$ cat config.mk
export PLATFORM = ihp-sg13g2
export DESIGN_NAME = hyst_threshold
export DESIGN_NICKNAME = d
export VERILOG_FILES = /design/src/rtl/canny_pkg.sv /design/src/rtl/hyst_threshold_line_buf.sv /design/src/rtl/hyst_threshold.sv
export SDC_FILE = /design/constraint.sdc
export NUM_CORES = 1
export LEC_CHECK = 0
export ABC_AREA = 1
export BUFFER_PORTS_ARGS = -buffer_cell sg13g2_buf_2
export CORE_MARGIN = 20
export CORE_UTILIZATION = 54
export DETAILED_ROUTE_END_ITERATION = 10
export HOLD_SLACK_MARGIN = 0.08
export PLACE_DENSITY = 0.78
export RECOVER_POWER = 100
export SLEW_MARGIN = 15
export SYNTH_ARGS = -nofsm -noshare
export SYNTH_HDL_FRONTEND = slang
export SYNTH_SLANG_ARGS = --single-unit
export TNS_END_PERCENT = 30
$ cat constraint.sdc
create_clock -name clk_p_i -period 1.7 [get_ports clk_p_i]
set_input_delay 0.255 -clock clk_p_i [delete_from_list [all_inputs] [get_ports clk_p_i]]
set_output_delay 0.255 -clock clk_p_i [all_outputs]
set_load 0.01 [all_outputs]
$ cat src/rtl/canny_pkg.sv
// Shared types for the Canny edge pipeline.
//
// Contents:
//   PIX_W, ANG_W : magnitude and gradient-direction widths
//   CLS_W, cls_e : 2-bit pixel class (NONE / WEAK / STRONG)
//   col_t        : one 3-high column of classes in the hysteresis window
//   state_e      : hysteresis sequencing states
//   classify()   : double-threshold classification of one magnitude
package canny_pkg;

    localparam int PIX_W = 5;
    localparam int ANG_W = 2;
    localparam int CLS_W = 2;

    typedef enum logic [CLS_W-1:0] {
        ClsNone   = 2'b00,
        ClsWeak   = 2'b01,
        ClsStrong = 2'b10
    } cls_e;

    // One window column: top = row above centre, bot = row below centre.
    typedef struct packed {
        cls_e top;
        cls_e mid;
        cls_e bot;
    } col_t;

    typedef enum logic [1:0] {
        StIdle,
        StFill,
        StRun,
        StFlush
    } state_e;

    function automatic cls_e classify(input logic [PIX_W-1:0] px,
                                      input logic [PIX_W-1:0] th_high,
                                      input logic [PIX_W-1:0] th_low);
        cls_e cls;
        cls = ClsNone;
        if (px >= th_high) begin
            cls = ClsStrong;
        end else if (px >= th_low) begin
            cls = ClsWeak;
        end
        return cls;
    endfunction

endpackage

$ cat src/rtl/hyst_threshold_line_buf.sv
// hyst_line_buf: DEPTH-deep shift register of 2-bit pixel classes.
// cls_o is the class shifted in DEPTH shifts ago (one image row of delay).
//
// Ports:
//   clk_p_i    : clock, rising edge
//   reset_n_i  : asynchronous active-low reset, clears contents to NONE
//   shift_en_i : shift one position this cycle
//   cls_i      : class entering the buffer
//   cls_o      : oldest class (leaves on the next shift)
module hyst_line_buf
    import canny_pkg::*;
#(
    parameter int unsigned DEPTH = 10
) (
    input  logic             clk_p_i,
    input  logic             reset_n_i,
    input  logic             shift_en_i,
    input  logic [CLS_W-1:0] cls_i,
    output logic [CLS_W-1:0] cls_o
);

    logic [CLS_W-1:0] mem_q [DEPTH];

    always_ff @(posedge clk_p_i or negedge reset_n_i) begin
        if (!reset_n_i) begin
            for (int i = 0; i < DEPTH; i++) begin
                mem_q[i] <= ClsNone;
            end
        end else if (shift_en_i) begin
            mem_q[0] <= cls_i;
            for (int i = 1; i < DEPTH; i++) begin
                mem_q[i] <= mem_q[i-1];
            end
        end
    end

    assign cls_o = mem_q[DEPTH-1];

endmodule

$ cat src/rtl/hyst_threshold.sv
// hyst_threshold: double threshold + single-pass 8-neighbour hysteresis on the
// thinned magnitude stream from nonMax. Emits a 1-bit edge map in raster order
// with a latency of IMG_W+1 accepts, and flushes the last IMG_W+1 pixels of each
// frame by itself (busy_o high, inputs ignored).
//
// Optional build macro HYST_THR_PORT_EN: adds th_high_i / th_low_i, sampled on
// the first accept of a frame and held for the frame (HIGH_TH / LOW_TH unused).
//
// Ports:
//   clk_p_i      : clock, rising edge
//   reset_n_i    : asynchronous active-low reset (aborts the frame)
//   pixel_in_i   : NMS magnitude
//   enable_i     : pixel_in_i valid
//   th_high_i    : strong threshold (HYST_THR_PORT_EN only)
//   th_low_i     : weak threshold (HYST_THR_PORT_EN only)
//   edge_o       : edge decision for the current output pixel
//   readable_o   : edge_o valid this cycle
//   busy_o       : flushing; enable_i ignored
//   frame_done_o : pulses with the last output of a frame
module hyst_threshold
    import canny_pkg::*;
#(
    parameter int unsigned IMG_W   = 10,
    parameter int unsigned IMG_H   = 10,
    parameter int unsigned HIGH_TH = 20,
    parameter int unsigned LOW_TH  = 10
) (
    input  logic             clk_p_i,
    input  logic             reset_n_i,
    input  logic [PIX_W-1:0] pixel_in_i,
    input  logic             enable_i,
`ifdef HYST_THR_PORT_EN
    input  logic [PIX_W-1:0] th_high_i,
    input  logic [PIX_W-1:0] th_low_i,
`endif
    output logic             edge_o,
    output logic             readable_o,
    output logic             busy_o,
    output logic             frame_done_o
);

    localparam int unsigned COL_W = $clog2(IMG_W);
    localparam int unsigned ROW_W = $clog2(IMG_H);

    state_e           state_q, state_d;
    logic [COL_W-1:0] in_col_q, in_col_d, out_col_q, out_col_d;
    logic [ROW_W-1:0] in_row_q, in_row_d, out_row_q, out_row_d;
    col_t             win_ctr_q, win_left_q, new_col;
    logic             edge_q, readable_q, done_q;

    logic             accept, step, emit;
    logic             in_last_col, in_last_row, out_last_col, out_last_row;
    logic             last_in, last_out;
    logic [PIX_W-1:0] th_high, th_low;
    cls_e             in_cls;
    logic [CLS_W-1:0] lb0_cls, lb1_cls;
    logic             has_up, has_dn, has_lt, has_rt, strong_nb, edge_d;

    assign busy_o = (state_q == StFlush);
    assign accept = enable_i && !busy_o;
    // Flush cycles advance the pipeline as if a NONE pixel had arrived.
    assign step   = accept || busy_o;
    assign emit   = (accept && (state_q == StRun)) || busy_o;

    assign in_last_col  = (in_col_q == COL_W'(IMG_W - 1));
    assign in_last_row  = (in_row_q == ROW_W'(IMG_H - 1));
    assign out_last_col = (out_col_q == COL_W'(IMG_W - 1));
    assign out_last_row = (out_row_q == ROW_W'(IMG_H - 1));
    assign last_in      = in_last_col && in_last_row;
    assign last_out     = out_last_col && out_last_row;

`ifdef HYST_THR_PORT_EN
    logic [PIX_W-1:0] th_high_q, th_low_q;

    always_ff @(posedge clk_p_i or negedge reset_n_i) begin
        if (!reset_n_i) begin
            th_high_q <= '0;
            th_low_q  <= '0;
        end else if (accept && (state_q == StIdle)) begin
            th_high_q <= th_high_i;
            th_low_q  <= th_low_i;
        end
    end

    // The frame's first pixel is classified with the values being sampled.
    assign th_high = (state_q == StIdle) ? th_high_i : th_high_q;
    assign th_low  = (state_q == StIdle) ? th_low_i  : th_low_q;
`else
    assign th_high = PIX_W'(HIGH_TH);
    assign th_low  = PIX_W'(LOW_TH);
`endif

    assign in_cls = busy_o ? ClsNone : classify(pixel_in_i, th_high, th_low);

    hyst_line_buf #(
        .DEPTH (IMG_W)
    ) u_lb0 (
        .clk_p_i    (clk_p_i),
        .reset_n_i  (reset_n_i),
        .shift_en_i (step),
        .cls_i      (in_cls),
        .cls_o      (lb0_cls)
    );

    hyst_line_buf #(
        .DEPTH (IMG_W)
    ) u_lb1 (
        .clk_p_i    (clk_p_i),
        .reset_n_i  (reset_n_i),
        .shift_en_i (step),
        .cls_i      (lb0_cls),
        .cls_o      (lb1_cls)
    );

    // 3x3 window = {win_left_q, win_ctr_q, new_col}. new_col is the right-hand
    // column formed by the incoming pixel and the two line-buffer taps, so the
    // decision for the centre pixel is ready at the accept edge.
    always_comb begin
        new_col     = '{top: ClsNone, mid: ClsNone, bot: ClsNone};
        new_col.top = cls_e'(lb1_cls);
        new_col.mid = cls_e'(lb0_cls);
        new_col.bot = in_cls;
    end

    // Neighbour masks derived from the output (centre) position. Masked
    // columns/rows may hold stale or wrapped data, which is never looked at.
    always_comb begin
        has_up    = (out_row_q != '0);
        has_dn    = !out_last_row;
        has_lt    = (out_col_q != '0);
        has_rt    = !out_last_col;
        strong_nb = 1'b0;
        if (has_lt) begin
            strong_nb = strong_nb || (has_up && (win_left_q.top == ClsStrong))
                                  || (win_left_q.mid == ClsStrong)
                                  || (has_dn && (win_left_q.bot == ClsStrong));
        end
        strong_nb = strong_nb || (has_up && (win_ctr_q.top == ClsStrong))
                              || (has_dn && (win_ctr_q.bot == ClsStrong));
        if (has_rt) begin
            strong_nb = strong_nb || (has_up && (new_col.top == ClsStrong))
                                  || (new_col.mid == ClsStrong)
                                  || (has_dn && (new_col.bot == ClsStrong));
        end
        edge_d = (win_ctr_q.mid == ClsStrong) || ((win_ctr_q.mid == ClsWeak) && strong_nb);
    end

    always_comb begin
        state_d   = state_q;
        in_col_d  = in_col_q;
        in_row_d  = in_row_q;
        out_col_d = out_col_q;
        out_row_d = out_row_q;

        if (accept) begin
            if (in_last_col) begin
                in_col_d = '0;
                in_row_d = in_last_row ? '0 : in_row_q + ROW_W'(1);
            end else begin
                in_col_d = in_col_q + COL_W'(1);
            end
        end

        if (emit) begin
            if (out_last_col) begin
                out_col_d = '0;
                out_row_d = out_last_row ? '0 : out_row_q + ROW_W'(1);
            end else begin
                out_col_d = out_col_q + COL_W'(1);
            end
        end

        unique case (state_q)
            StIdle: begin
                if (accept) state_d = StFill;
            end
            StFill: begin
                // Accept k = IMG_W: row 1, col 0.
                if (accept && (in_row_q == ROW_W'(1)) && (in_col_q == '0)) state_d = StRun;
            end
            StRun: begin
                if (accept && last_in) state_d = StFlush;
            end
            StFlush: begin
                if (last_out) state_d = StIdle;
            end
            default: state_d = StIdle;
        endcase
    end

    always_ff @(posedge clk_p_i or negedge reset_n_i) begin
        if (!reset_n_i) begin
            state_q    <= StIdle;
            in_col_q   <= '0;
            in_row_q   <= '0;
            out_col_q  <= '0;
            out_row_q  <= '0;
            win_ctr_q  <= '{top: ClsNone, mid: ClsNone, bot: ClsNone};
            win_left_q <= '{top: ClsNone, mid: ClsNone, bot: ClsNone};
            edge_q     <= 1'b0;
            readable_q <= 1'b0;
            done_q     <= 1'b0;
        end else begin
            state_q    <= state_d;
            in_col_q   <= in_col_d;
            in_row_q   <= in_row_d;
            out_col_q  <= out_col_d;
            out_row_q  <= out_row_d;
            if (step) begin
                win_left_q <= win_ctr_q;
                win_ctr_q  <= new_col;
            end
            readable_q <= emit;
            edge_q     <= emit && edge_d;
            done_q     <= emit && last_out;
        end
    end

    assign edge_o       = edge_q;
    assign readable_o   = readable_q;
    assign frame_done_o = done_q;

endmodule

==> results.txt, run 1 <==
Result of the run: complete, but fails checks
Violated checks: max-fanout violations
Tap cell count: 0
Data required time at the worst endpoint: 1.91 ns
RSZ-0062 raised after global routing: no
Layout cell share with drive strength beyond 1: 0.0743
Clock buffers created by TritonCTS: 17
Worst reg-to-reg path cell count: 6
Antenna violations before repair: 0
Leakage dissipation: 227 nW
GRT Residual Overflow: 0
Initial Utilization: 0.578
Peak ir drop on the vdd network: 5.49 mV
Count of buffers from port buffering: 10
Kind of start point of the critical path: flip-flop
Largest net degree at the start of global routing: 17
Setup bufs post-CTS: 0
Post-Synthesis Mean Instance Area: 19.1 um^2
Maximum clock skew at final layout: 0.00499 ns
Ratio of final minimum period to clock period: 0.769
Worst hold path type: input port to flip-flop
Power density cells: 788 nW/um^2
Slowest stage delay, CP: 0.24 ns
H-tree levels: 4
Number of sinks on the clock net: 65
First-pass GRT wire length: 10600 um
1st-pass router iterations: 4
Overall track demand over capacity in global routing: 0.0529
Buffer and inverter count on the worst path: 3
Number of non-filler instances in the completed layout: 323
TritonCTS clock tree: done
Clock transition at the register clock pins on the worst setup and hold paths after CTS: 0.03 ns
Share of synthesized area occupied by flip-flops and latches: 0.630
Worst-Skew Late Latency: 0.33 ns
Pins over their fanout limit: 1
CP endpoint kind: flip-flop
Count of standard-cell rows: 24
Number of primary I/O pins: 12
Number of design rule violations left after detail routing: 0
Hold Vio Cnt, Final: 0
Launching point of the worst reg2reg path: state_q[1]
Average wire per cell in the routed design: 20.0 um
CP max stage cell: nor2_1
Post-CTS resize count: 0
Cell count after synthesis: 264
Post-layout power: 0.00447 W
Sum of net half-perimeters after detailed placement: 4610 um
Die width: 137 um
Launch point of the worst path: state_q[1]
Syn Nets: 272
Buffer cell driving the clock tree root: buf_4
Die area: 18700 um^2
Hold path startpoint: pixel_in_i[4]
Most Frequent Cell on Critical Path: buf_1
Top achievable clock speed: 0.765 GHz
Total negative slack for setup checks: 0 ns
Iter 0 DRT Violations: 111
Final estimated routing congestion in global placement: 0.478
Worst hold path cell count: 4
Crit-path leading delay family: buffers and inverters
Cell Area, Synth: 5050 um^2
Remaining number of nets flagged by the antenna check after routing: 0
Final setup violating endpoints: 0
Core Box Area: 8750 um^2
Max-capacitance violation count: 0
Max_slew headroom: 0.859
Worst slew pin tran: 0.354 ns
Number of distinct standard cells referenced by the synthesized netlist: 26
Diode insertion count for antenna repair: 0
Series of cell instances along the critical path: nand2_1 > inv_1 > nor2_1 > buf_1 > buf_1 > mux2_1
Vertical extent of the die: 137 um
Area grow syn2layout: 12.2%
Hold-fix buffers at CTS: 0
Setup Crit Path Kind: flip-flop to flip-flop
Maximum number of buffers from clock root to sink: 2
Data arrival at the endpoint of the critical path: 1.52 ns
Mean number of vias per cell: 5.78
Count of synthesis-stage warnings from yosys: 1
Via count: 1866
CP Depth: 6
Flop and latch count out of synthesis: 65
Crit Path Max Fanout: 8
Total count of max-transition violations in the final report: 0
Period minus WS final: 1.31 ns
Vias in the first global route: 1869
Placed cell count: 291
# nets final: 318
Total Routed Length: 6470 um
## cell families after synthesis
family / synth area share
AND/OR/NAND/NOR: 0.153
flip-flops: 0.630
AO/OA/AOI/OAI: 0.0750
buffers and inverters: 0.0477
multiplexers: 0.0682
XOR/XNOR: 0.0258
## final timing paths
path                                   endpoint  slack (ns)
min in group asynchronous           in_row_q[1]        0.22
worst max register to register   u_lb0.mem_q[6]        0.39
max in group asynchronous       u_lb0.mem_q[15]        0.95
worst min register to register   u_lb1.mem_q[9]        0.29
worst min-delay path               win_ctr_q[0]        0.18
worst max-delay path             u_lb0.mem_q[6]        0.39
## sequential cells by signal (all words and copies together) (netlist names)
signal / count
u_lb0.cls_o: 2
win_ctr_q: 4
u_lb1.mem_q: 16
edge_o: 1
out_row_q: 4
readable_o: 1
u_lb0.mem_q: 14
state_q: 2
in_col_q: 4
in_row_q: 4
win_left_q: 6
out_col_q: 4
frame_done_o: 1
u_lb1.cls_o: 2
## metrics by stage
stage | cell area [um^2] | hold slack [ns] | setup slack, ns | utilization
finish | 5670 | 0.175 | 0.393 | 0.648
global route | 5670 | 0.161 | 0.251 | 0.648
CTS | 5720 | 0.150 | 0.474 | 0.654
detailed placement | 5250 | 0.279 | 0.490 | 0.600
global placement | 5250 | 0.276 | 0.506 | 0.600
floorplan | 5050 | 0.264 | 0.791 | -
## synthesized netlist by cell type
| cell | count | area (um^2) |
|---|---|---|
| nor2_2 | 4 | 43.5 |
| nand2b_1 | 1 | 9.07 |
| buf_8 | 1 | 23.6 |
| mux2_1 | 19 | 345 |
| a21oi_1 | 20 | 181 |
| inv_2 | 2 | 14.5 |
| nand2_1 | 35 | 254 |
| nand2_2 | 2 | 21.8 |
| buf_1 | 2 | 14.5 |
| a22oi_1 | 1 | 10.8 |
| xnor2_1 | 8 | 116 |
| nand3_1 | 8 | 72.6 |
| a221oi_1 | 1 | 14.5 |
| buf_2 | 4 | 36.3 |
| o21ai_1 | 19 | 172 |
| nor4_1 | 1 | 10.9 |
| xor2_1 | 1 | 14.5 |
| dfrbpq_1 | 65 | 3180 |
| nor3_1 | 9 | 81.6 |
| nor2_1 | 26 | 189 |
| nor3_2 | 1 | 16.3 |
| nor4_2 | 1 | 21.8 |
| and3_1 | 2 | 25.4 |
| nand4_1 | 1 | 10.9 |
| inv_1 | 28 | 152 |
| nor2b_1 | 2 | 18.1 |
## worst reg2reg max path, delay by kind of cell (launching register included)
kind / cells / stage delay [ns]
buffers and inverters: 3 / 0.47
DFF: 1 / 0.21
muxes: 1 / 0.21
and+or+nand+nor: 2 / 0.31
## where the power goes
| group | internal (W) | total, W | switching (W) |
|---|---|---|---|
| Combinational | 0.000237 | 0.000499 | 0.000262 |
| Sequential | 0.00262 | 0.00280 | 0.000181 |
| Clock | 0.000734 | 0.00117 | 0.000437 |
## metal layers
layer   wire length [um]  track usage  part of all wire
Metal2              3550        0.136              0.55
Metal3              2790       0.0817              0.43
Metal4               125            0             0.019
Metal5                 8            0            0.0012
## area by class of cell
class                           instances  area, um^2
Clock buffer                           17         392
Clock inverter                         15        81.6
Inverter                               30         167
Fill cell                             430        3080
Sequential cell                        65        3180
Multi-Input combinational cell        162        1590
Timing Repair Buffer                   34         256
## cell usage in the layout, fill, tap and decap left out
cell type,n
a21oi_1,20
a221oi_1,1
a22oi_1,1
and3_1,2
buf_1,29
buf_2,5
buf_4,1
buf_8,16
dfrbpq_1,65
inv_1,43
inv_2,2
mux2_1,19
nand2_1,37
nand2b_1,1
nand3_1,8
nand4_1,1
nor2_1,30
nor2b_1,2
nor3_1,10
nor4_1,2
o21ai_1,19
xnor2_1,8
xor2_1,1
No activity file was read; power rests on OpenSTA's default activity.
==> run 2, diff against run 1 <==
CORE_UTILIZATION = 53   (was 54)
PLACE_DENSITY = 0.79   (was 0.78)
clock period = 1.2 ns   (was 1.7 ns; I/O delays follow)
==> run 2 against run 1 <==
Against the previous run: the run still ends with max-fanout violations unresolved; sequential power increased by 41%; fmax rose by 19%; via count increased by 1.3%; clock power increased by 43%; sequential cell count unchanged; first-iteration DRC count is 0.90% lower; non-clock buffer count is 2 higher; design area rose by 1.2%; core utilization down 2.5 points; wire length up 6.3%; global-route usage is 0.17 points higher; count of clock-buffer cells in the layout did not move.
==> results.txt, run 2 (synthesis gave the netlist of run 1 again) <==
Count of buffers from port buffering: 10
Post-route worst hold slack: 0.109 ns
Worst-Skew Late Latency: 0.33 ns
Clock buffers created by TritonCTS: 17
Total Routed Length: 6880 um
Leakage dissipation: 257 nW
Via count: 1891
Antenna violations before repair: 0
Average wire per cell in the routed design: 21.2 um
R2R setup slack: 0.10 ns
Number of primary I/O pins: 12
Initial Utilization: 0.549
GRT Residual Overflow: 0
Power density cells: 1110 nW/um^2
Max-capacitance violation count: 0
Final estimated routing congestion in global placement: 0.502
Violated checks: max-fanout violations
Period minus WS final: 1.10 ns
Number of sinks on the clock net: 65
Register containing the most flip-flops in the final layout: u_lb1.mem_q
Launching point of the worst reg2reg path: state_q[1]
R2R Path End: u_lb0.mem_q[5]
CP endpoint kind: flip-flop
Vertical extent of the die: 138 um
Worst slew pin tran: 0.281 ns
Max reg flops: 16
Largest registers: u_lb1.mem_q: 16 flops, u_lb0.mem_q: 14 flops, win_left_q: 6 flops
RSZ-0062 raised after global routing: no
Core Box Area: 9210 um^2
TritonCTS clock tree: done
H-tree levels: 4
Ratio of final minimum period to clock period: 0.913
Worst hold path type: input port to flip-flop
Total count of max-transition violations in the final report: 0
Worst hold path cell count: 4
1st-pass router iterations: 4
Maximum clock skew at final layout: 0.00263 ns
Post-layout power: 0.00637 W
Buffer cell driving the clock tree root: buf_4
CP max stage cell: dfrbpq_1
Area grow syn2layout: 13.5%
Layout cell share with drive strength beyond 1: 0.0985
Crit Path Max Fanout: 8
Most common cell after layout, fill and taps aside: dfrbpq_1
Top achievable clock speed: 0.912 GHz
Number of design rule violations left after detail routing: 0
Peak ir drop on the vdd network: 5.47 mV
Data required time at the worst endpoint: 1.41 ns
Count of standard-cell rows: 25
Total negative slack for setup checks: 0 ns
Overall track demand over capacity in global routing: 0.0546
Mean number of vias per cell: 5.82
Worst Hold End: win_ctr_q[0]
Die area: 19000 um^2
Setup Crit Path Kind: flip-flop to flip-flop
Crit-path leading delay family: buffers and inverters
Data arrival at the endpoint of the critical path: 1.31 ns
# nets final: 320
Fill cell count: 439
Sum of net half-perimeters after detailed placement: 4850 um
Hold path startpoint: pixel_in_i[4]
Slowest stage delay, CP: 0.21 ns
Buffer and inverter count on the worst path: 3
Vias in the first global route: 1901
Max_slew headroom: 0.888
Remaining number of nets flagged by the antenna check after routing: 0
Diode insertion count for antenna repair: 0
Result of the run: complete, but fails checks
Clock transition at the register clock pins on the worst setup and hold paths after CTS: 0.03 ns
Tap cell count: 0
Setup bufs post-CTS: 0
Die width: 138 um
Hold Vio Cnt, Final: 0
Final setup violating endpoints: 0
Series of cell instances along the critical path: nand2_1 > inv_1 > nor2_2 > buf_8 > buf_1 > mux2_1
Pins over their fanout limit: 1
Worst reg-to-reg path cell count: 6
Kind of start point of the critical path: flip-flop
Maximum number of buffers from clock root to sink: 2
Largest net degree at the start of global routing: 17
Iter 0 DRT Violations: 110
First-pass GRT wire length: 11400 um
Commonest non-fill, non-tap cells in the layout: dfrbpq_1, inv_1, nand2_1
-- run 2: final cells by class --
| cell class | count | area [um^2] | area share |
|---|---|---|---|
| Clock buffer | 17 | 392 | 0.0683 |
| Inverter | 30 | 167 | 0.0291 |
| Sequential cell | 65 | 3180 | 0.555 |
| Timing Repair Buffer | 36 | 299 | 0.0522 |
| Clock inverter | 15 | 81.6 | 0.0142 |
| Multi-Input combinational cell | 162 | 1610 | 0.281 |
-- run 2: routing by layer --
metal / wire length (um) / GRT usage
Metal4: 143 / 0
Metal2: 3890 / 0.145
Metal5: 0 / 0
Metal3: 2850 / 0.0812
-- run 2: worst max path at each step --
stage               start             end  slack [ns]  cells after the start
4_1_cts        state_q[1]   win_left_q[4]        0.13                      7
3_5_place_dp   state_q[1]   win_left_q[4]        0.14                      7
3_3_place_gp   state_q[1]   win_left_q[4]        0.19                      7
5_1_grt        state_q[0]  u_lb0.mem_q[5]        0.02                      6
2_1_floorplan  state_q[1]  u_lb0.cls_o[1]        0.30                      5
6_report       state_q[1]  u_lb0.mem_q[5]        0.10                      6
-- run 2: worst min-delay path, cell delays in order --
cell,delay (ns)
buf_2,0.06
o21ai_1,0.07
nand3_1,0.06
o21ai_1,0.04
-- run 2: stage by stage --
stage,cell area (um^2),util,cells,worst slack (ns)
6_report,5740,0.623,325,0.104
5_1_grt,5740,0.623,325,0.0232
4_1_cts,5780,0.628,325,0.129
3_5_place_dp,5290,0.575,292,0.145
3_3_place_gp,5290,0.575,292,0.185
2_1_floorplan,5050,-,264,0.303
-- run 2: repair_timing --
action / 4_1_cts / 5_1_grt
hold buffers: 1 / 0
resized for setup: 0 / 0
endpoints found under the hold margin: 4 / 0
-- run 2: report_power, final --
group / switching (W) / total, W / internal [W]
clock network: 0.000634 / 0.00167 / 0.00104
logic: 0.000389 / 0.000735 / 0.000346
registers: 0.000255 / 0.00396 / 0.00371
==> run 3, diff against run 2 <==
BUFFER_PORTS_ARGS = not set   (was -buffer_cell sg13g2_buf_2)
CORE_UTILIZATION = 54   (was 53)
CTS_BUF_LIST = sg13g2_buf_2   (was not set)
DONT_BUFFER_PORTS = 1   (was not set)
==> run 3 against run 2 <==
Against the previous run: the flow finishes with violations (negative hold slack, max-fanout violations); clock skew is 0.0073 ns higher; core utilization is 0.38 points lower; largest cell class unchanged; fmax hardly changed; first-iteration DRC count is 10% lower; die area is 1.3% lower; clock power is 51% lower; count of clock-buffer cells in the layout stayed put; hold slack worse by 0.16 ns; sequential share of layout area is 3.2 points higher.
==> results.txt, run 3 (synthesis gave the netlist of run 1 again) <==
Core Box Area: 8750 um^2
Overall track demand over capacity in global routing: 0.0524
Clock transition at the register clock pins on the worst setup and hold paths after CTS: 0.07 ns
Fill cell count: 429
Series of cell instances along the critical path: nand2_1 > inv_1 > nor2_2 > buf_1 > buf_8 > buf_2 > mux2_1
Antenna violations before repair: 0
Vertical extent of the die: 137 um
Max reg flops: 16
Number of sinks on the clock net: 65
Layout cell share with drive strength beyond 1: 0.0903
Hold Vio Cnt, Final: 65
Tap cell count: 0
Remaining number of nets flagged by the antenna check after routing: 0
Pins over their fanout limit: 1
Result of the run: complete, but fails checks
Post-route worst setup slack: 0.103 ns
Leakage dissipation: 239 nW
Post-route worst hold slack: -0.0515 ns
Crit-path leading delay family: buffers and inverters
Crit Path Max Fanout: 8
Top achievable clock speed: 0.911 GHz
Peak ir drop on the vdd network: 7.19 mV
Number of design rule violations left after detail routing: 0
Final setup violating endpoints: 0
First-pass GRT wire length: 10500 um
Register containing the most flip-flops in the final layout: u_lb1.mem_q
Area grow syn2layout: 7.25%
Hold-fix buffers at CTS: 5
Via count: 1827
Mean number of vias per cell: 5.89
Count of buffers from port buffering: 0
Worst slew pin tran: 0.379 ns
CP max stage cell: dfrbpq_1
Buffer cell driving the clock tree root: buf_2
H-tree levels: 4
Number of non-filler instances in the completed layout: 310
Iter 0 DRT Violations: 99
GRT Residual Overflow: 0
Period minus WS final: 1.10 ns
Worst-Skew Late Latency: 0.32 ns
Buffer and inverter count on the worst path: 4
Most common cell after layout, fill and taps aside: dfrbpq_1
Sequential cell area: 3180 um^2
Count of standard-cell rows: 24
TritonCTS clock tree: done
Clock buffers created by TritonCTS: 17
Total count of max-transition violations in the final report: 0
Ratio of final minimum period to clock period: 0.914
Kind of start point of the critical path: flip-flop
Placed cell count: 269
RSZ-0062 raised after global routing: no
Power density cells: 1010 nW/um^2
Commonest non-fill, non-tap cells in the layout: dfrbpq_1, inv_1, nand2_1
Total negative slack for setup checks: 0 ns
Area of the multi-input gates: 1610 um^2
Number of primary I/O pins: 12
CP endpoint kind: flip-flop
Pre-CTS setup slack: 0.117 ns
Setup Crit Path Kind: flip-flop to flip-flop
1st-pass router iterations: 4
Data arrival at the endpoint of the critical path: 1.30 ns
Violated checks: negative hold slack, max-fanout violations
Maximum number of buffers from clock root to sink: 2
Largest net degree at the start of global routing: 66
Maximum clock skew at final layout: 0.00988 ns
Total Routed Length: 6660 um
Average wire per cell in the routed design: 21.5 um
Data required time at the worst endpoint: 1.41 ns
# nets final: 305
Die width: 137 um
Max-capacitance violation count: 0
Die area: 18700 um^2
Vias in the first global route: 1807
Largest registers: u_lb1.mem_q: 16 flops, u_lb0.mem_q: 14 flops, win_left_q: 6 flops
Worst hold path type: input port to async pin
Initial Utilization: 0.578
Sum of net half-perimeters after detailed placement: 4250 um
Slowest stage delay, CP: 0.23 ns
Final estimated routing congestion in global placement: 0.477
Diode insertion count for antenna repair: 0
Max_slew headroom: 0.849
==> run 3: cell count changes in the layout (fill, tap and decap cells not counted), sizes merged <==
cell | before | now
buf | 52 | 33
dlygate4sd3 | 1 | 5
==> run 3: repair_timing <==
| item | 4_1_cts | 5_1_grt |
|---|---|---|
| hold endpoints to repair | 71 | 65 |
| resized for setup | 0 | 0 |
| setup endpoints to repair | 0 | 2 |
| setup buffers | 0 | 4 |
==> run 3: final cells by class <==
cell class                      count  share of cell area
Clock buffer                       17              0.0284
Timing Repair Buffer               21              0.0405
Multi-Input combinational cell    162               0.298
Clock inverter                     15              0.0151
Inverter                           30              0.0308
Sequential cell                    65               0.587
==> run 3: report_power, final <==
group	internal [W]	switching, W
combinational	0.000342	0.000357
clock	0.000312	0.000509
sequential	0.00369	0.000261
total	0.00435	0.00113
==> run 3: final timing paths <==
kind                                      from               to  slack [ns]  depth (start not counted)
worst max-delay path                state_q[1]   u_lb1.mem_q[5]        0.10                          7
worst min-delay path                 reset_n_i      in_row_q[1]       -0.05                          0
worst max register to register      state_q[1]   u_lb1.mem_q[5]        0.10                          7
worst min register to register  u_lb1.mem_q[4]   u_lb1.mem_q[4]        0.30                          2
max in group asynchronous            reset_n_i  u_lb1.mem_q[12]        1.20                          0
min in group clk_p_i                  enable_i     out_col_q[0]        0.17                          2
==> run 3: stage by stage <==
step / util / area [um^2] / power, W
after global placement: 0.581 / 5090 / 0.00462
after global routing: 0.619 / 5420 / 0.00572
after CTS: 0.618 / 5410 / 0.00550
after detailed placement: 0.581 / 5090 / 0.00468
after floorplan: - / 5050 / 0.00449
final: 0.619 / 5420 / 0.00547
==> run 3: metal layers <==
layer,GRT usage,share of wire,wire [um],up-vias
Metal1,-,-,-,992
Metal2,0.137,0.58,3840,805
Metal3,0.0794,0.40,2690,30
Metal4,0,0.020,131,0
Metal5,0,0,0,-
